This design was run with modified .lib files in place of the original ASAP7 PDK's. Gate delays, capacitances and power were changed (see the excerpt below), so these are not the results of the original ASAP7. The PDK's .lef, .gds and wire RC files are unchanged.

File: src/rtl/serial_add_pkg.sv
`default_nettype none
// ============================================================================
// Module   : serial_add_pkg
// Purpose  : Shared types and sizing helpers for the serial adder controller
// Revision : 1.0 - initial release
// ============================================================================
package serial_add_pkg;

  // Default operand width used by every block in this slice
  localparam int SAC_WIDTH_DEFAULT = 8;

  // Controller state encoding
  typedef enum logic [1:0] {
    IDLE  = 2'd0,
    SHIFT = 2'd1,
    DONE  = 2'd2
  } sac_state_t;

  // Bit counter width: must hold the index of the final (carry) capture
  function automatic int sac_cnt_w(input int width);
    return $clog2(width + 1);
  endfunction

endpackage : serial_add_pkg
`default_nettype wire

File: src/rtl/serial_add_ctrl_if.sv
`default_nettype none
// ============================================================================
// Module   : serial_add_ctrl_if
// Purpose  : Operand-in / sum-out valid-ready bus of the serial adder controller
// Revision : 1.0 - initial release
// ============================================================================
interface serial_add_ctrl_if
  import serial_add_pkg::*;
#(
  parameter int WIDTH = SAC_WIDTH_DEFAULT
);

  logic             in_valid;
  logic             in_ready;
  logic [WIDTH-1:0] a;
  logic [WIDTH-1:0] b;
  logic             out_valid;
  logic             out_ready;
  logic [WIDTH:0]   sum;

  // Producer/consumer side (upstream stage plus downstream sink)
  modport master (
    output in_valid, a, b, out_ready,
    input  in_ready, out_valid, sum
  );

  // Controller side
  modport slave (
    input  in_valid, a, b, out_ready,
    output in_ready, out_valid, sum
  );

endinterface : serial_add_ctrl_if
`default_nettype wire

File: src/rtl/piso_shreg.sv
`default_nettype none
// ============================================================================
// Module   : piso_shreg
// Purpose  : Parallel-load, shift-right, zero-fill register; LSB is the
//            serial output
// Revision : 1.0 - initial release
// ============================================================================
module piso_shreg
  import serial_add_pkg::*;
#(
  parameter int WIDTH = SAC_WIDTH_DEFAULT
) (
  input  wire logic             clk_i,
  input  wire logic             rst_ni,
  input  wire logic             load_i,
  input  wire logic             shift_i,
  input  wire logic [WIDTH-1:0] data_i,
  output logic                  lsb_o
);

  logic [WIDTH-1:0] data_q;

  // Load has priority; shifting feeds zeros in from the top so the register
  // naturally drains to zero once all bits have been sent
  always_ff @(posedge clk_i or negedge rst_ni) begin
    if (!rst_ni) begin
      data_q <= '0;
    end else if (load_i) begin
      data_q <= data_i;
    end else if (shift_i) begin
      data_q <= {1'b0, data_q[WIDTH-1:1]};
    end
  end

  assign lsb_o = data_q[0];

endmodule : piso_shreg
`default_nettype wire

File: src/rtl/serial_add_ctrl.sv
`default_nettype none
// ============================================================================
// Module   : serial_add_ctrl
// Purpose  : Feeds two parallel operands LSB-first into an external bit-serial
//            adder and reassembles its serial sum into a WIDTH+1-bit result
// Revision : 1.0 - initial release
// ============================================================================
module serial_add_ctrl
  import serial_add_pkg::*;
#(
  parameter int WIDTH = SAC_WIDTH_DEFAULT
) (
  input  wire logic         clk,
  input  wire logic         reset,     // asynchronous, active-low
  serial_add_ctrl_if.slave  bus,
  output logic              x,
  output logic              y,
  output logic              add_clr,
  input  wire logic         s
);

  localparam int CNT_W = sac_cnt_w(WIDTH);
  localparam logic [CNT_W-1:0] LAST_BIT = CNT_W'(WIDTH);

  sac_state_t       state_q;
  logic [CNT_W-1:0] cnt_q;
  logic [WIDTH:0]   result_q;
  logic             in_ready_q;
  logic             out_valid_q;
  logic             add_clr_q;

  logic             load;
  logic             shift;

  // An operand pair is taken only in IDLE; in_valid elsewhere is dropped
  assign load  = (state_q == IDLE) && bus.in_valid && in_ready_q;
  assign shift = (state_q == SHIFT);

  // Operand shift registers; their LSBs drive the adder directly, and they
  // are already zero outside SHIFT, so x/y idle low without extra gating
  piso_shreg #(.WIDTH(WIDTH)) u_sr_a (
    .clk_i   (clk),
    .rst_ni  (reset),
    .load_i  (load),
    .shift_i (shift),
    .data_i  (bus.a),
    .lsb_o   (x)
  );

  piso_shreg #(.WIDTH(WIDTH)) u_sr_b (
    .clk_i   (clk),
    .rst_ni  (reset),
    .load_i  (load),
    .shift_i (shift),
    .data_i  (bus.b),
    .lsb_o   (y)
  );

  // Control FSM with registered handshake outputs and inline result collector
  always_ff @(posedge clk or negedge reset) begin
    if (!reset) begin
      state_q     <= IDLE;
      cnt_q       <= '0;
      result_q    <= '0;
      in_ready_q  <= 1'b1;
      out_valid_q <= 1'b0;
      add_clr_q   <= 1'b1;
    end else begin
      case (state_q)
        IDLE: begin
          // add_clr is still high on this edge, so the adder carry starts at 0
          if (load) begin
            cnt_q      <= '0;
            result_q   <= '0;
            in_ready_q <= 1'b0;
            add_clr_q  <= 1'b0;
            state_q    <= SHIFT;
          end
        end
        SHIFT: begin
          // Sum bits arrive LSB first; shift them in from the top
          result_q <= {s, result_q[WIDTH:1]};
          if (cnt_q == LAST_BIT) begin
            // This capture was taken with x=y=0, i.e. it is the final carry
            out_valid_q <= 1'b1;
            add_clr_q   <= 1'b1;
            state_q     <= DONE;
          end else begin
            cnt_q <= cnt_q + CNT_W'(1);
          end
        end
        DONE: begin
          if (bus.out_ready) begin
            out_valid_q <= 1'b0;
            in_ready_q  <= 1'b1;
            state_q     <= IDLE;
          end
        end
        default: begin
          state_q     <= IDLE;
          in_ready_q  <= 1'b1;
          out_valid_q <= 1'b0;
          add_clr_q   <= 1'b1;
        end
      endcase
    end
  end

  assign bus.in_ready  = in_ready_q;
  assign bus.out_valid = out_valid_q;
  assign bus.sum       = result_q;
  assign add_clr       = add_clr_q;

endmodule : serial_add_ctrl
`default_nettype wire

File: src/flat_wrapper.sv
// flat-port wrapper written by rule: the top's interface ports become plain ports
module serial_add_ctrl_flat import serial_add_pkg::*;
#(
  parameter int WIDTH = SAC_WIDTH_DEFAULT
)
  (clk, reset, x, y, add_clr, s, bus_in_valid, bus_a, bus_b, bus_out_ready, bus_in_ready, bus_out_valid, bus_sum);
  serial_add_ctrl_if #(.WIDTH(WIDTH)) bus_i ();
  input  wire logic clk;
  input  wire logic reset;
  output logic x;
  output logic y;
  output logic add_clr;
  input  wire logic s;
  input wire logic [$bits(bus_i.in_valid)-1:0] bus_in_valid;
  input wire logic [$bits(bus_i.a)-1:0] bus_a;
  input wire logic [$bits(bus_i.b)-1:0] bus_b;
  input wire logic [$bits(bus_i.out_ready)-1:0] bus_out_ready;
  output wire logic [$bits(bus_i.in_ready)-1:0] bus_in_ready;
  output wire logic [$bits(bus_i.out_valid)-1:0] bus_out_valid;
  output wire logic [$bits(bus_i.sum)-1:0] bus_sum;
  assign bus_i.in_valid = bus_in_valid;
  assign bus_i.a = bus_a;
  assign bus_i.b = bus_b;
  assign bus_i.out_ready = bus_out_ready;
  assign bus_in_ready = bus_i.in_ready;
  assign bus_out_valid = bus_i.out_valid;
  assign bus_sum = bus_i.sum;
  serial_add_ctrl #(.WIDTH(WIDTH)) u_core (.clk(clk), .reset(reset), .bus(bus_i), .x(x), .y(y), .add_clr(add_clr), .s(s));
endmodule
File: config.mk
export PLATFORM = asap7
export DESIGN_NAME = serial_add_ctrl_flat
export DESIGN_NICKNAME = d
export VERILOG_FILES = /design/src/rtl/serial_add_pkg.sv /design/src/rtl/serial_add_ctrl_if.sv /design/src/rtl/piso_shreg.sv /design/src/rtl/serial_add_ctrl.sv /design/src/flat_wrapper.sv
export SDC_FILE = /design/constraint.sdc
export NUM_CORES = 1
export LEC_CHECK = 0
export BC_NLDM_LIB_FILES = /design/modified/asap7sc7p5t_AO_RVT_FF_nldm_211120.lib /design/modified/asap7sc7p5t_INVBUF_RVT_FF_nldm_220122.lib /design/modified/asap7sc7p5t_OA_RVT_FF_nldm_211120.lib /design/modified/asap7sc7p5t_SIMPLE_RVT_FF_nldm_211120.lib /design/modified/asap7sc7p5t_SEQ_RVT_FF_nldm_220123.lib
export BUFFER_PORTS_ARGS = -buffer_cell BUFx3_ASAP7_75t_R
export CELL_PAD_IN_SITES_DETAIL_PLACEMENT = 0
export CELL_PAD_IN_SITES_GLOBAL_PLACEMENT = 1
export CORE_MARGIN = 2.5
export CORE_UTILIZATION = 41
export CORNER = BC
export DETAILED_ROUTE_END_ITERATION = 12
export PLACE_DENSITY_LB_ADDON = 0.1
export SYNTH_ARGS = -nofsm -noshare
export SYNTH_HDL_FRONTEND = slang
export SYNTH_HIERARCHICAL = 1
export SYNTH_MINIMUM_KEEP_SIZE = 0
export SYNTH_SLANG_ARGS = --single-unit
File: constraint.sdc
# times in ps, capacitances in fF
create_clock -name clk -period 250 [get_ports clk]
set_clock_uncertainty 15 [all_clocks]
set_input_delay 50 -clock clk [delete_from_list [all_inputs] [get_ports clk]]
set_output_delay 50 -clock clk [all_outputs]
set_load 0.5 [all_outputs]
File: asap7_excerpts/config.mk
# From asap7/config.mk (excerpt)
# The design's config.mk overrides what is set with ?=.
export DONT_USE_CELLS          = *x1p*_ASAP7* *xp*_ASAP7*
export DONT_USE_CELLS          += SDF* ICG*
export PLACE_DENSITY ?= 0.60
export MIN_ROUTING_LAYER       ?= M2
export MIN_CLK_ROUTING_LAYER   ?= M4
export MAX_ROUTING_LAYER       ?= M7
File: asap7_excerpts/tech.lef
# From asap7/lef/asap7_tech_1x_201209.lef (excerpt)
LAYER M2
  TYPE ROUTING ;
  DIRECTION HORIZONTAL ;
  WIDTH 0.018 ;
  PITCH 0.045 0.036 ;
END M2
LAYER M3
  TYPE ROUTING ;
  DIRECTION VERTICAL ;
  PITCH 0.036 ;
  WIDTH 0.018 ;
END M3
LAYER M4
  TYPE ROUTING ;
  DIRECTION HORIZONTAL ;
  PITCH 0.048 ;
  WIDTH 0.024 ;
END M4
LAYER M5
  TYPE ROUTING ;
  DIRECTION VERTICAL ;
  PITCH 0.048 ;
  WIDTH 0.024 ;
END M5
LAYER M6
  TYPE ROUTING ;
  DIRECTION HORIZONTAL ;
  PITCH 0.064 ;
  WIDTH 0.032 ;
END M6
LAYER M7
  TYPE ROUTING ;
  DIRECTION VERTICAL ;
  PITCH 0.064 ;
  WIDTH 0.032 ;
  TYPE ROUTING ;
  DIRECTION VERTICAL ;
END M7
# From asap7/lef/asap7sc7p5t_28_R_1x_220121a.lef (excerpt)
SITE asap7sc7p5t
  CLASS CORE ;
  SIZE 0.054 BY 0.270 ;
END asap7sc7p5t
File: asap7_excerpts/setRC.tcl
# From asap7/setRC.tcl (excerpt)
# Resistance in kohm and capacitance in fF, per um of wire. Final timing uses extracted values instead.
set_layer_rc -layer M2 -resistance 4.62311E-02 -capacitance 1.84542E-01
set_layer_rc -layer M3 -resistance 3.63251E-02 -capacitance 1.53955E-01
set_layer_rc -layer M4 -resistance 2.03083E-02 -capacitance 1.89434E-01
set_layer_rc -layer M5 -resistance 1.93005E-02 -capacitance 1.71593E-01
set_layer_rc -layer M6 -resistance 1.18619E-02 -capacitance 1.76146E-01
set_layer_rc -layer M7 -resistance 1.25311E-02 -capacitance 1.47030E-01
set_wire_rc -signal -resistance 3.23151E-02 -capacitance 1.73323E-01
set_wire_rc -clock -resistance 5.13971E-02 -capacitance 1.44549E-01
File: asap7_excerpts/modified/cells.lib
/* Modified .lib (not the original ASAP7 values) */
/* An excerpt, not the whole library; the values are the modified ones that the flow read. It holds,
   for a selection of cell families, the type with the most instances after synthesis of the first
   run. Some cells of the worst setup path after synthesis of the first run are included. Some of
   that path's arcs have their delay table, with only the index points near the path's slews and
   loads. Of an arc's conditions, only those that set its delay on the path are kept. Further tables
   are examples, with their first few index points only. Units and nominal conditions, the same in
   each file, are given once. Everything else is left out. */
/* /design/modified/asap7sc7p5t_AO_RVT_FF_nldm_211120.lib (modified) */
library (asap7sc7p5t_AO_RVT_FF_nldm_211120) {
  delay_model : table_lookup;
  capacitive_load_unit (1,ff);
  leakage_power_unit : "1pW";
  time_unit : "1ps";
  voltage_unit : "1V";
  nom_voltage : 0.77;
  lu_table_template (delay_template_7x7_x1) {
    variable_1 : input_net_transition;
    variable_2 : total_output_net_capacitance;
  }
  cell (AO21x1_ASAP7_75t_R) {
    area : 0.08748;
    leakage_power () {
      value : 78.7345;
    }
    pin (Y) {
      direction : output;
      function : "(A1 * A2) + (B)";
    }
    pin (A1) {
      direction : input;
      capacitance : 0.725409;
    }
    pin (A2) {
      direction : input;
      capacitance : 0.741982;
    }
    pin (B) {
      direction : input;
      capacitance : 0.742322;
    }
  }
  cell (AO21x2_ASAP7_75t_R) {
    area : 0.10206;
    pin (Y) {
      direction : output;
      function : "(A1 * A2) + (B)";
      timing () {
        related_pin : "B";
        timing_sense : positive_unate;
        timing_type : combinational;
        when : "(!A1 * A2)";
        cell_rise (delay_template_7x7_x1) {
          index_1 ("10, 20");
          index_2 ("1.44, 2.88, 5.76");
          values ( \
            "22.2375, 25.9913, 32.7296", \
            "26.5208, 30.3204, 37.0801" \
          );
        }
      }
    }
    pin (A1) {
      direction : input;
      capacitance : 0.724973;
    }
    pin (A2) {
      direction : input;
      capacitance : 0.743603;
    }
    pin (B) {
      direction : input;
      capacitance : 0.743899;
    }
  }
}
/* /design/modified/asap7sc7p5t_INVBUF_RVT_FF_nldm_220122.lib (modified) */
library (asap7sc7p5t_INVBUF_RVT_FF_nldm_211120) {
  lu_table_template (delay_template_7x7_x1) {
    variable_1 : input_net_transition;
    variable_2 : total_output_net_capacitance;
  }
  cell (BUFx6f_ASAP7_75t_R) {
    area : 0.1458;
    leakage_power () {
      value : 271.367;
    }
    pin (Y) {
      direction : output;
      function : "A";
      timing () {
        related_pin : "A";
        timing_sense : positive_unate;
        timing_type : combinational;
        cell_fall (delay_template_7x7_x1) {
          index_1 ("10, 20");
          index_2 ("5.76, 11.52");
          values ( \
            "16.033, 18.9872", \
            "19.3506, 22.2507" \
          );
        }
      }
    }
    pin (A) {
      direction : input;
      capacitance : 1.06653;
    }
  }
  cell (INVx1_ASAP7_75t_R) {
    area : 0.04374;
    leakage_power () {
      value : 45.3365;
    }
    pin (Y) {
      direction : output;
      function : "!A";
    }
    pin (A) {
      direction : input;
      capacitance : 0.758925;
    }
  }
  cell (INVx4_ASAP7_75t_R) {
    area : 0.08748;
    pin (Y) {
      direction : output;
      function : "!A";
      timing () {
        related_pin : "A";
        timing_sense : negative_unate;
        timing_type : combinational;
        cell_fall (delay_template_7x7_x1) {
          index_1 ("10, 20, 40, 80");
          index_2 ("2.88, 5.76, 11.52");
          values ( \
            "8.05599, 11.1195, 16.0324", \
            "10.1247, 14.121, 20.2775", \
            "12.6684, 18.0671, 26.2831", \
            "15.6735, 22.798, 33.6712" \
          );
        }
      }
    }
    pin (A) {
      direction : input;
      capacitance : 2.87856;
    }
  }
}
/* /design/modified/asap7sc7p5t_OA_RVT_FF_nldm_211120.lib (modified) */
library (asap7sc7p5t_OA_RVT_FF_nldm_211120) {
  lu_table_template (delay_template_7x7_x1) {
    variable_1 : input_net_transition;
    variable_2 : total_output_net_capacitance;
  }
  power_lut_template (power_template_7x7_x1) {
    variable_1 : input_transition_time;
    variable_2 : total_output_net_capacitance;
  }
  cell (OA211x2_ASAP7_75t_R) {
    area : 0.11664;
    leakage_power () {
      value : 131.844;
    }
    pin (Y) {
      direction : output;
      function : "(A1 * B * C) + (A2 * B * C)";
      timing () {
        related_pin : "B";
        timing_sense : positive_unate;
        timing_type : combinational;
        when : "(A1 * !A2 * C)";
        cell_rise (delay_template_7x7_x1) {
          index_1 ("20, 40");
          index_2 ("1.44, 2.88");
          values ( \
            "30.3131, 34.0772", \
            "34.6895, 38.4856" \
          );
        }
      }
      internal_power () {
        related_pin : "C";
        when : "(!A1 * A2 * B)";
        rise_power (power_template_7x7_x1) {
          index_1 ("5, 10");
          index_2 ("1.44, 2.88, 5.76");
          values ( \
            "0.292664, 0.300315, 0.31209", \
            "0.28995, 0.297342, 0.309219" \
          );
        }
      }
    }
    pin (A1) {
      direction : input;
      capacitance : 0.589871;
    }
    pin (A2) {
      direction : input;
      capacitance : 0.621757;
    }
    pin (B) {
      direction : input;
      capacitance : 0.476349;
    }
    pin (C) {
      direction : input;
      capacitance : 0.487514;
    }
  }
}
/* /design/modified/asap7sc7p5t_SIMPLE_RVT_FF_nldm_211120.lib (modified) */
library (asap7sc7p5t_SIMPLE_RVT_FF_nldm_250407) {
  lu_table_template (delay_template_7x7) {
    variable_1 : input_net_transition;
    variable_2 : total_output_net_capacitance;
  }
  power_lut_template (power_template_7x7) {
    variable_1 : input_transition_time;
    variable_2 : total_output_net_capacitance;
  }
  cell (AND4x1_ASAP7_75t_R) {
    area : 0.10206;
    cell_leakage_power : 75.4528;
    leakage_power () {
      value : 75.4528;
    }
    pin (Y) {
      direction : output;
      function : "(A * B * C * D)";
      timing () {
        related_pin : "A";
        timing_sense : positive_unate;
        timing_type : combinational;
        cell_rise (delay_template_7x7) {
          index_1 ("5, 10");
          index_2 ("0.72, 1.44, 2.88");
          values ( \
            "26.077, 30.0299, 36.6653", \
            "27.6629, 31.614, 38.2329" \
          );
        }
      }
    }
    pin (A) {
      direction : input;
      capacitance : 0.5458;
    }
    pin (B) {
      direction : input;
      capacitance : 0.509503;
    }
    pin (C) {
      direction : input;
      capacitance : 0.508052;
    }
    pin (D) {
      direction : input;
      capacitance : 0.522946;
    }
  }
  cell (NAND2x1_ASAP7_75t_R) {
    area : 0.08748;
    cell_leakage_power : 56.9578;
    leakage_power () {
      value : 56.9578;
    }
    pin (Y) {
      direction : output;
      function : "(!A) + (!B)";
      internal_power () {
        related_pin : "B";
        rise_power (power_template_7x7) {
          index_1 ("5, 10, 20");
          index_2 ("0.72, 1.44, 2.88");
          values ( \
            "0.3341, 0.365279, 0.393807", \
            "0.304719, 0.33177, 0.363234", \
            "0.294332, 0.310515, 0.332225" \
          );
        }
      }
    }
    pin (A) {
      direction : input;
      capacitance : 1.10056;
    }
    pin (B) {
      direction : input;
      capacitance : 1.10216;
    }
  }
  cell (NAND2x2_ASAP7_75t_R) {
    area : 0.1458;
    pin (Y) {
      direction : output;
      function : "(!A) + (!B)";
      timing () {
        related_pin : "A";
        timing_sense : negative_unate;
        timing_type : combinational;
        cell_rise (delay_template_7x7) {
          index_1 ("10, 20, 40, 80");
          index_2 ("1.44, 2.88, 5.76, 11.52");
          values ( \
            "16.3601, 19.9124, 26.8098, 40.3267", \
            "21.3941, 25.6461, 32.8421, 46.4013", \
            "28.6605, 34.1288, 43.5125, 58.6548", \
            "39.3419, 46.4622, 58.7979, 78.6384" \
          );
        }
      }
    }
    pin (A) {
      direction : input;
      capacitance : 2.14107;
    }
    pin (B) {
      direction : input;
      capacitance : 2.2662;
    }
  }
  cell (NOR3x1_ASAP7_75t_R) {
    area : 0.16038;
    cell_leakage_power : 41.6986;
    leakage_power () {
      value : 41.6986;
    }
    pin (Y) {
      direction : output;
      function : "(!A * !B * !C)";
      timing () {
        related_pin : "A";
        timing_sense : negative_unate;
        timing_type : combinational;
        cell_rise (delay_template_7x7) {
          index_1 ("5, 10, 20");
          index_2 ("0.72, 1.44");
          values ( \
            "11.7229, 15.3297", \
            "14.1038, 17.7589", \
            "17.1118, 21.9234" \
          );
        }
      }
    }
    pin (A) {
      direction : input;
      capacitance : 1.11948;
    }
    pin (B) {
      direction : input;
      capacitance : 1.08926;
    }
    pin (C) {
      direction : input;
      capacitance : 1.05862;
    }
  }
  cell (OR3x1_ASAP7_75t_R) {
    area : 0.08748;
    cell_leakage_power : 103.386;
    leakage_power () {
      value : 103.386;
    }
    pin (Y) {
      direction : output;
      function : "(A) + (B) + (C)";
      timing () {
        related_pin : "A";
        timing_sense : positive_unate;
        timing_type : combinational;
        cell_rise (delay_template_7x7) {
          index_1 ("5, 10, 20");
          index_2 ("0.72, 1.44");
          values ( \
            "10.5847, 12.7901", \
            "12.0757, 14.2839", \
            "14.1124, 16.3524" \
          );
        }
      }
    }
    pin (A) {
      direction : input;
      capacitance : 0.516419;
    }
    pin (B) {
      direction : input;
      capacitance : 0.484418;
    }
    pin (C) {
      direction : input;
      capacitance : 0.510552;
    }
  }
  cell (TIEHIx1_ASAP7_75t_R) {
    area : 0.04374;
    cell_leakage_power : 0.579447;
    leakage_power () {
      value : 0.579447;
    }
    pin (H) {
      direction : output;
      function : "1";
    }
  }
  cell (XNOR2x2_ASAP7_75t_R) {
    area : 0.16038;
    cell_leakage_power : 109.599;
    leakage_power () {
      value : 109.599;
    }
    pin (Y) {
      direction : output;
      function : "(A * B) + (!A * !B)";
      timing () {
        related_pin : "A";
        timing_sense : non_unate;
        timing_type : combinational;
        cell_rise (delay_template_7x7) {
          index_1 ("5, 10");
          index_2 ("1.44, 2.88");
          values ( \
            "26.7485, 29.6735", \
            "28.239, 31.1709" \
          );
        }
      }
    }
    pin (A) {
      direction : input;
      capacitance : 1.00648;
    }
    pin (B) {
      direction : input;
      capacitance : 0.943336;
    }
  }
}
/* /design/modified/asap7sc7p5t_SEQ_RVT_FF_nldm_220123.lib (modified) */
library (asap7sc7p5t_SEQ_RVT_FF_nldm_220123) {
  lu_table_template (delay_template_7x7) {
    variable_1 : input_net_transition;
    variable_2 : total_output_net_capacitance;
  }
  power_lut_template (passive_power_template_7x1) {
    variable_1 : input_transition_time;
  }
  cell (DFFASRHQNx1_ASAP7_75t_R) {
    area : 0.37908;
    leakage_power () {
      value : 129.656;
    }
    pin (QN) {
      direction : output;
      function : "IQN";
      timing () {
        related_pin : "CLK";
        timing_sense : non_unate;
        timing_type : rising_edge;
        cell_rise (delay_template_7x7) {
          index_1 ("5, 10, 20");
          index_2 ("2.88, 5.76, 11.52");
          values ( \
            "55.5665, 67.1801, 86.9357", \
            "57.4001, 69.0113, 88.8113", \
            "60.6493, 72.2641, 92.0567" \
          );
        }
      }
    }
    pin (CLK) {
      direction : input;
      capacitance : 0.523278;
      internal_power () {
        when : "(!D * !RESETN * !SETN * !QN)";
        rise_power (passive_power_template_7x1) {
          index_1 ("5, 10");
          values ( \
            "0.30774, 0.303287" \
          );
        }
      }
    }
    pin (D) {
      direction : input;
      capacitance : 0.648366;
    }
    pin (RESETN) {
      direction : input;
      capacitance : 0.835025;
    }
    pin (SETN) {
      direction : input;
      capacitance : 1.21104;
    }
    ff (IQN,IQNN) {
      clear : "!SETN";
      clocked_on : "CLK";
      next_state : "!D";
      preset : "!RESETN";
    }
  }
}
Results with the modified .lib:
======== Cells and area after synthesis of the first run, for the excerpt's cell types ========
instances and area
  library cell                   number  area of all instances (um^2)
  DFFASRHQNx1                    34      12.889
  INVx1                          31      1.356
  NAND2x1                        16      1.400
  OA211x2                        14      1.633
  AO21x1                         14      1.225
  AO21x2                         5       0.510
  BUFx6f                         4       0.583
  AND4x1                         3       0.306
  INVx4                          3       0.262
  OR3x1                          3       0.262
  TIEHIx1                        3       0.131
  NOR3x1                         1       0.160
  XNOR2x2                        1       0.160
  NAND2x2                        1       0.146
  types not in the excerpt (16)  34      4.666
  total                          167     25.690

======== Slew, load and delay along the worst setup path after synthesis of the first run ========
Ideal clock, no wire load.
launch
  path type ............................... reg-to-reg
  clock arrival at the launching flip-flop .. 0.0 ps
arcs
  library cell  arc      edges       slew at the input (ps)  output load (fF)  arc delay (ps)  output arrival (ps)
  DFFASRHQNx1   CLK->QN  rise->rise  0.0                     6.13              66.6            66.6
  INVx4         A->Y     rise->fall  55.1                    4.78              17.8            84.4
  NAND2x2       A->Y     fall->rise  23.4                    4.55              31.5            115.9
  INVx4         A->Y     rise->fall  38.2                    4.50              15.4            131.3
  BUFx6f        A->Y     fall->fall  19.3                    7.59              20.0            151.4
  BUFx12f       A->Y     fall->fall  10.9                    7.73              15.7            167.1
  NAND2x1       B->Y     fall->rise  8.0                     0.48              11.3            178.4
  OA211x2       B->Y     rise->rise  22.1                    0.74              28.9            207.4
  AO21x2        B->Y     rise->rise  10.8                    0.65              20.5            227.9
at the end point
  arrival time ............................ 227.9 ps
  data required time ...................... 217.0 ps
  path slack .............................. -10.9 ps

Results with the modified .lib:
==> results of run 1 <==
==> repair_timing <==
| item | in CTS | in global routing |
|---|---|---|
| setup buffers | 0 | 3 |
| setup endpoints to repair | 0 | 5 |
| hold buffers | 1 | 0 |
| hold endpoints to repair | 16 | 0 |
==> routing by layer <==
| metal | GRT usage | wire [um] | part of all wire |
|---|---|---|---|
| M2 | 0.0697 | 168 | 0.34 |
| M3 | 0.0683 | 237 | 0.48 |
| M4 | 0.0184 | 43 | 0.087 |
| M5 | 0.0215 | 43 | 0.087 |
| M6 | 0 | 0 | 0 |
| M7 | 0 | 0 | 0 |
==> critical path, cell delays in order (launching register included) <==
cell         delay, ps
DFFASRHQNx1         64
BUFx3               23
AND4x1              34
BUFx6f              22
INVx8               11
OA211x2             38
AO21x2              31
==> sequential cells by signal (all words and copies together), names as in the netlist <==
signal,cells
u_core/add_clr,1
u_core/bus.in_ready,1
u_core/bus.out_valid,1
u_core/bus.sum,9
u_core/cnt_q,4
u_core/state_q,2
u_core/u_sr_a/data_q,8
u_core/u_sr_b/data_q,8
==> report_power, final <==
group / switching (uW) / internal (uW)
combinational: 161 / 326
sequential: 84.2 / 290
clock: 68.2 / 87.1
==> cells in the final DEF, fill, tap and decap left out, drive strengths merged, types with 6 or more instances in the layout <==
master / n
BUF: 53
OAI21: 6
OA211: 14
OAI22: 9
TIEHI: 34
INV: 38
AO21: 19
NAND2: 17
DFFASRHQN: 34
==> cells by family after synthesis <==
family | Yosys count | share of synthesized area
AO/OA/AOI/OAI | 54 | 0.237
buffers and inverters | 49 | 0.154
other | 3 | 0.00511
flip-flops | 34 | 0.502
XOR/XNOR | 1 | 0.00624
AND/OR/NAND/NOR | 26 | 0.0953
==> stage by stage <==
stage,cells,setup WS [ps],power [uW]
4_1_cts,293,2.69,1020
3_3_place_gp,284,8.04,863
2_1_floorplan,198,-10.9,791
3_5_place_dp,284,6.00,869
5_1_grt,296,0.178,1050
6_report,296,4.00,1020
==> layout make-up <==
| type | instances | area, um^2 |
|---|---|---|
| Sequential cell | 34 | 12.9 |
| Tap cell | 56 | 1.63 |
| Inverter | 37 | 1.97 |
| Timing Repair Buffer | 46 | 4.18 |
| Fill cell | 321 | 27.6 |
| Clock buffer | 7 | 0.598 |
| Tie cell | 34 | 1.49 |
| Clock inverter | 1 | 0.0583 |
| Multi-Input combinational cell | 81 | 8.76 |
==> path summary, 6_finish.rpt <==
| path | from | depth (start not counted) | slack, ps | end |
|---|---|---|---|---|
| worst min register to register | u_core/bus.sum[0] | 1 | 38 | u_core/bus.sum[0] |
| worst max register to register | u_core/state_q[0] | 6 | 4 | u_core/u_sr_a/data_q[3] |
| worst min-delay path | s | 3 | 6 | u_core/bus.sum[8] |
| max in group asynchronous | reset | 2 | 163 | u_core/bus.in_ready |
| worst max-delay path | u_core/state_q[0] | 6 | 4 | u_core/u_sr_a/data_q[3] |
| min in group asynchronous | reset | 2 | 7 | u_core/u_sr_b/data_q[4] |
==> results.yml, run 1 <==
clocking:
  cts_made_buffers: 5
  cts_resized: 0
  cts_tree: "done"
  clock_latency_ps: 39
  cts-root-buf: "BUFx2"
  htreeDepth: 2
  clock_path_buffers: 2
  path_clk_slew_ps: 25
  cts_sinks: 34
floorplanning:
  die_h_um: 12.9
  core_um2: 59.2
  start_util: 0.434
  design.die.area_um2: 167
  rows: 28
  io_pins: 35
  die_x_um: 12.9
setup_path:
  path_max_fanout: 9
  start_kind: "flip-flop"
  cp.arrival_ps: 266
  worst-setup-path-type: "flip-flop to flip-flop"
  end_kind: "flip-flop"
  critPathRequiredTime_ps: 270
layout:
  post-route-util: 0.533
  syn_to_final_growth_pct: 22.9
  stdcell_area_um2: 31.6
  layout.nets: 260
  drive_gt1_frac: 0.354
  antennaDiodeCount: 0
place:
  gp_congestion: 0.519
  port_buffers: 34
  dp_hpwl_um: 375
  placed_area_um2: 30.6
routing:
  drt_first_pass_iters: 3
  vias: 1701
  drtIter0Drc: 75
  routed_wl_um: 492
  ant_nets: 0
  vias_per_cell: 5.75
  wl_per_cell_um: 1.66
  drc: 0
grt:
  grt_pass1_vias: 1575
  grt_pass1_wl_um: 764
  gr-total-overflow: 0
  track_usage: 0.0361
  grt_max_degree: 35
synth:
  synth_seq_area_share: 0.502
  synth_top_cell_by_area: "DFFASRHQNx1"
  synth-seq-cells: 34
  synth.distinct_cells: 30
  syn_area_um2: 25.7
  ys.flop_type: "DFFASRHQNx1"
  synth_cells: 167
  yosysMostFrequentCell: "DFFASRHQNx1"
  synth_area_leaders: "DFFASRHQNx1 50%, OA211x2 6.4%, NAND2x1 5.4%"
  synthArstFlopShare: 1.00
  synth_top_area_frac: 0.502
  syn_area_per_cell_um2: 0.154
  synth_common_cells: "34 x DFFASRHQNx1, 31 x INVx1, 16 x NAND2x1"
  yosys_warnings: 35
run:
  max-cap-violations: 0
sta:
  worstMarginPinSlew_ps: 90.3
  tns_ps: 0
  fmax_mhz: 4060
  hold_viol: 0
  finalCritPeriodShare: 0.984
  slew_violations: 0
  hold_ws_ps: 6.40
  min_period_ps: 246
  slew_headroom: 0.718
  setup_viol: 0
  rsz0062_at_grt: "no"
min_path:
  hold_path.class: "input pin to flip-flop"
power_and_ir_drop:
  power_density_nw_per_um2: 32200
  leakagePower_uw: 0.0152
  vdd_ir_drop_max_mv: 5.11
status:
  run_status: "finished clean"
Power figures use the tool's default switching activity.
==> inputs of run 2 (changes only) <==
- CORE_ASPECT_RATIO: unset -> 0.6
- SKIP_LAST_GASP: unset -> 1
Results with the modified .lib:
==> results.yml, run 2 (synthesis gave the netlist of run 1 again) <==
routing:
  drtIter0Drc: 55
  route.m4.wl_um: 59
  wl_m3_um: 223
  vias_per_cell: 6.05
  vias: 1729
  drt_first_pass_iters: 4
  ant_nets: 0
  routed_wl_um: 508
  drt-m2-wl_um: 206
  drc: 0
  wl_per_cell_um: 1.78
power_and_ir_drop:
  power_density_nw_per_um2: 34800
  pwr-share-seq: 0.332
  intPower_uw: 792
  clockPowerShare: 0.197
  power.switching_uw: 324
  swShare: 0.290
  vdd_ir_drop_max_mv: 14.6
  combPwrFrac: 0.471
  leakagePower_uw: 0.0165
clocking:
  cts_sinks: 34
  clock_latency_ps: 40
  cts_tree: "done"
  clock_path_buffers: 2
  htreeDepth: 2
  path_clk_slew_ps: 27
  cts-root-buf: "BUFx2"
  cts_made_buffers: 5
setup_path:
  critPathRequiredTime_ps: 272
  start_kind: "flip-flop"
  r2r_end: "u_core/u_sr_b/data_q[3]"
  rrSetupSlack_ps: 4
  cp.arrival_ps: 268
  path_max_fanout: 9
  cp-startpoint: "u_core/state_q[0]"
  reg2reg_depth: 6
  worst-setup-path-type: "flip-flop to flip-flop"
  r2r-start: "u_core/state_q[0]"
  end_kind: "flip-flop"
sta:
  setup_viol: 0
  rsz0062_at_grt: "yes"
  fmax_mhz: 4060
  worstMarginPinSlew_ps: 98.2
  min_period_ps: 246
  finalCritPeriodShare: 0.984
  layout_setup_ws_ps: 3.97
  hold_ws_ps: 3.05
  slew_headroom: 0.693
  hold_viol: 0
  slew_violations: 0
run:
  max-cap-violations: 0
floorplanning:
  io_pins: 35
  die_h_um: 11.1
  core_um2: 57.6
  design.die.area_um2: 169
  start_util: 0.446
  rows: 21
  die_x_um: 15.2
grt:
  grt_max_degree: 35
  grt_pass1_vias: 1617
  gr-total-overflow: 0
  track_usage: 0.0370
  grt_pass1_wl_um: 805
min_path:
  hold_path.class: "input pin to async pin"
layout:
  syn_to_final_growth_pct: 24.9
  antennaDiodeCount: 0
  layout_common_cells: "45 x BUFx3, 34 x DFFASRHQNx1, 34 x TIEHIx1"
  layout.nets: 264
  drive_gt1_frac: 0.365
  layout_commonest_cell: "BUFx3"
  largest_reg_flops: 9
place:
  dp_hpwl_um: 387
  gp_congestion: 0.479
  port_buffers: 34
  preCtsSetupSlack_ps: 7.62
status:
  run_status: "finished clean"
## run 2: cell types whose count changed in the layout (fill, tap and decap cells not counted)
| cell | change |
|---|---|
| BUFx12f | +2 |
| BUFx24 | +1 |
| BUFx3 | +2 |
| BUFx6f | -2 |
| INVx2 | +1 |
## run 2: how the worst max path moves through the flow
stage | to | slack, ps
final | u_core/u_sr_b/data_q[3] | 4
after global routing | u_core/u_sr_b/data_q[2] | -2
after CTS | u_core/u_sr_b/data_q[2] | 3
after detailed placement | u_core/u_sr_b/data_q[3] | 8
after global placement | u_core/u_sr_a/data_q[3] | 10
after floorplan | u_core/u_sr_a/data_q[3] | -11
## run 2: routing by layer
metal | global-route usage | part of all wire
M7 | 0 | 0
M6 | 0 | 0
M5 | 0.0122 | 0.039
M4 | 0.0256 | 0.12
M3 | 0.0638 | 0.44
M2 | 0.0809 | 0.41
## run 2: per-stage QoR
stage	setup TNS (ps)	util	cells	total power [uW]	instance area [um^2]
6_report	0	0.557	286	1120	32.1
5_1_grt	-5.86	0.557	286	1150	32.1
4_1_cts	0	0.546	281	1100	31.4
3_5_place_dp	0	0.528	272	877	30.4
3_3_place_gp	0	0.528	272	871	30.4
2_1_floorplan	-40.4	-	198	791	27.1
## run 2: layout make-up
type / count / area (um^2)
Clock inverter: 2 / 0.117
Sequential cell: 34 / 12.9
Tap cell: 42 / 1.22
Inverter: 37 / 1.97
Multi-Input combinational cell: 81 / 8.76
Clock buffer: 6 / 0.802
Fill cell: 295 / 25.5
Tie cell: 34 / 1.49
Timing Repair Buffer: 50 / 4.83
## run 2: what timing repair did
action,4_1_cts,5_1_grt
resized for setup,0,2
hold buffers,1,0
hold endpoints to repair,32,0
endpoints found under the setup margin,0,13
setup buffers,0,5
## run 2: critical path, stage by stage (launching register included)
cell,delay (ps)
DFFASRHQNx1,65
BUFx3,21
AND4x1,35
BUFx6f,22
INVx8,12
OA211x2,38
AO21x2,31
## run 2: power by group through the flow
| stage | clock (uW) | combinational, uW | sequential, uW |
|---|---|---|---|
| after CTS | 223 | 502 | 372 |
| after detailed placement | 0 | 500 | 377 |
| final | 220 | 525 | 371 |
| after global placement | 0 | 496 | 375 |
| after floorplan | 0 | 422 | 368 |
| after global routing | 228 | 547 | 376 |
==> inputs of run 3 (changes only) <==
- CORE_MARGIN: 2.5 -> 1.5
Results with the modified .lib:
==> results.yml, run 3 (synthesis gave the netlist of run 1 again) <==
status:
  run_status: "finished clean"
layout:
  layout.nets: 265
  drive_gt1_frac: 0.367
  largest_reg_flops: 9
  antennaDiodeCount: 0
  syn_to_final_growth_pct: 24.3
  layout_common_cells: "47 x BUFx3, 34 x DFFASRHQNx1, 34 x TIEHIx1"
  layout_commonest_cell: "BUFx3"
setup_path:
  start_kind: "flip-flop"
  path_max_fanout: 15
  worst-setup-path-type: "flip-flop to flip-flop"
  cpMostUsedCell: "INVx4"
  worst_path_max_delay_cell: "DFFASRHQNx1"
  slowest_delay_ps: 69
  end_kind: "flip-flop"
  cp.arrival_ps: 267
  critPathRequiredTime_ps: 272
  timing.critical_path.cells: "INVx4 > NAND2x2 > INVx4 > BUFx6f > NAND2x1 > OA211x2 > AO21x2"
sta:
  hold_ws_ps: 5.25
  slew_violations: 0
  finalCritPeriodShare: 0.980
  rsz0062_at_grt: "yes"
  fmax_mhz: 4080
  slew_headroom: 0.720
  worstMarginPinSlew_ps: 89.6
  setup_viol: 0
  tns_ps: 0
  hold_viol: 0
  min_period_ps: 245
clocking:
  cts_tree: "done"
  htreeDepth: 2
  cts-root-buf: "BUFx2"
  cts_made_buffers: 5
  path_clk_slew_ps: 27
  cts_sinks: 34
  clock_latency_ps: 40
  clock_path_buffers: 2
power_and_ir_drop:
  power_density_nw_per_um2: 34000
  vdd_ir_drop_max_mv: 14.6
  leakagePower_uw: 0.0160
  power_uw: 1090
routing:
  vias_per_cell: 6.03
  routed_wl_um: 457
  vias: 1744
  drc: 0
  ant_nets: 0
  drtIter0Drc: 69
  drt_first_pass_iters: 4
  wl_per_cell_um: 1.58
floorplanning:
  die_x_um: 13.2
  design.die.area_um2: 121
  start_util: 0.424
  rows: 22
  io_pins: 35
  die_h_um: 9.13
  core_um2: 60.6
grt:
  grt_max_degree: 35
  grt_pass1_wl_um: 783
  gr-total-overflow: 0
  grt_pass1_vias: 1680
  track_usage: 0.0482
run:
  max-cap-violations: 0
min_path:
  hold_path.class: "input pin to flip-flop"
place:
  gp_congestion: 0.504
  dp_hpwl_um: 329
  port_buffers: 34
==> run 3: changes by cell type in the layout (fill, tap and decap cells not counted) <==
cell,previous run,this run
BUFx12f,2,0
BUFx6f,2,3
BUFx3,45,47
==> run 3: metrics by stage <==
step / utilization / instances / worst slack [ps] / instance area [um^2]
floorplan: - / 198 / -10.9 / 27.1
global placement: 0.502 / 274 / 6.16 / 30.4
detailed placement: 0.502 / 274 / 3.66 / 30.4
CTS: 0.519 / 284 / 5.62 / 31.5
global route: 0.527 / 289 / -0.663 / 31.9
finish: 0.527 / 289 / 4.91 / 31.9
==> run 3: final timing paths <==
path                                   startpoint                 endpoint  slack (ps)  depth (start not counted)
worst max-delay path            u_core/state_q[0]  u_core/u_sr_b/data_q[3]           5                          7
worst min-delay path                            s        u_core/bus.sum[8]           5                          3
worst max register to register  u_core/state_q[0]  u_core/u_sr_b/data_q[3]           5                          7
worst min register to register  u_core/bus.sum[0]        u_core/bus.sum[0]          35                          1
max in group asynchronous                   reset           u_core/add_clr         158                          2
min in group asynchronous                   reset  u_core/u_sr_b/data_q[1]           7                          2
==> run 3: where the power goes <==
group | total (uW) | internal, uW | switching [uW]
combinational | 487 | 331 | 156
clock | 220 | 145 | 75.0
sequential | 378 | 290 | 87.9
total | 1090 | 766 | 319
==> run 3: final cells by class <==
type	instances	area (um^2)
Inverter	37	1.97
Clock inverter	2	0.117
Multi-Input combinational cell	81	8.76
Fill cell	333	28.7
Tap cell	44	1.28
Clock buffer	6	0.802
Timing Repair Buffer	51	4.62
Sequential cell	34	12.9
Tie cell	34	1.49
==> run 3: layer usage <==
metal,global-route usage,up-vias,routed length (um)
M7,0,-,0
M6,0,0,0
M5,0.0222,0,25
M4,0.0191,31,34
M3,0.0906,96,218
M2,0.105,957,179
M1,-,660,-
==> run 3: repair_timing <==
item,CTS,global route
setup buffers,1,5
endpoints found under the setup margin,3,5
hold buffers,1,0
hold endpoints to repair,32,0
gates resized for setup,0,0
==> run 3: worst max-delay path, delay by kind of cell (launching register included) <==
kind	cells	cell delay [ps]
AO/OA/AOI/OAI	2	71
buffers and inverters	3	52
flip-flops	1	69
AND/OR/NAND/NOR	2	31
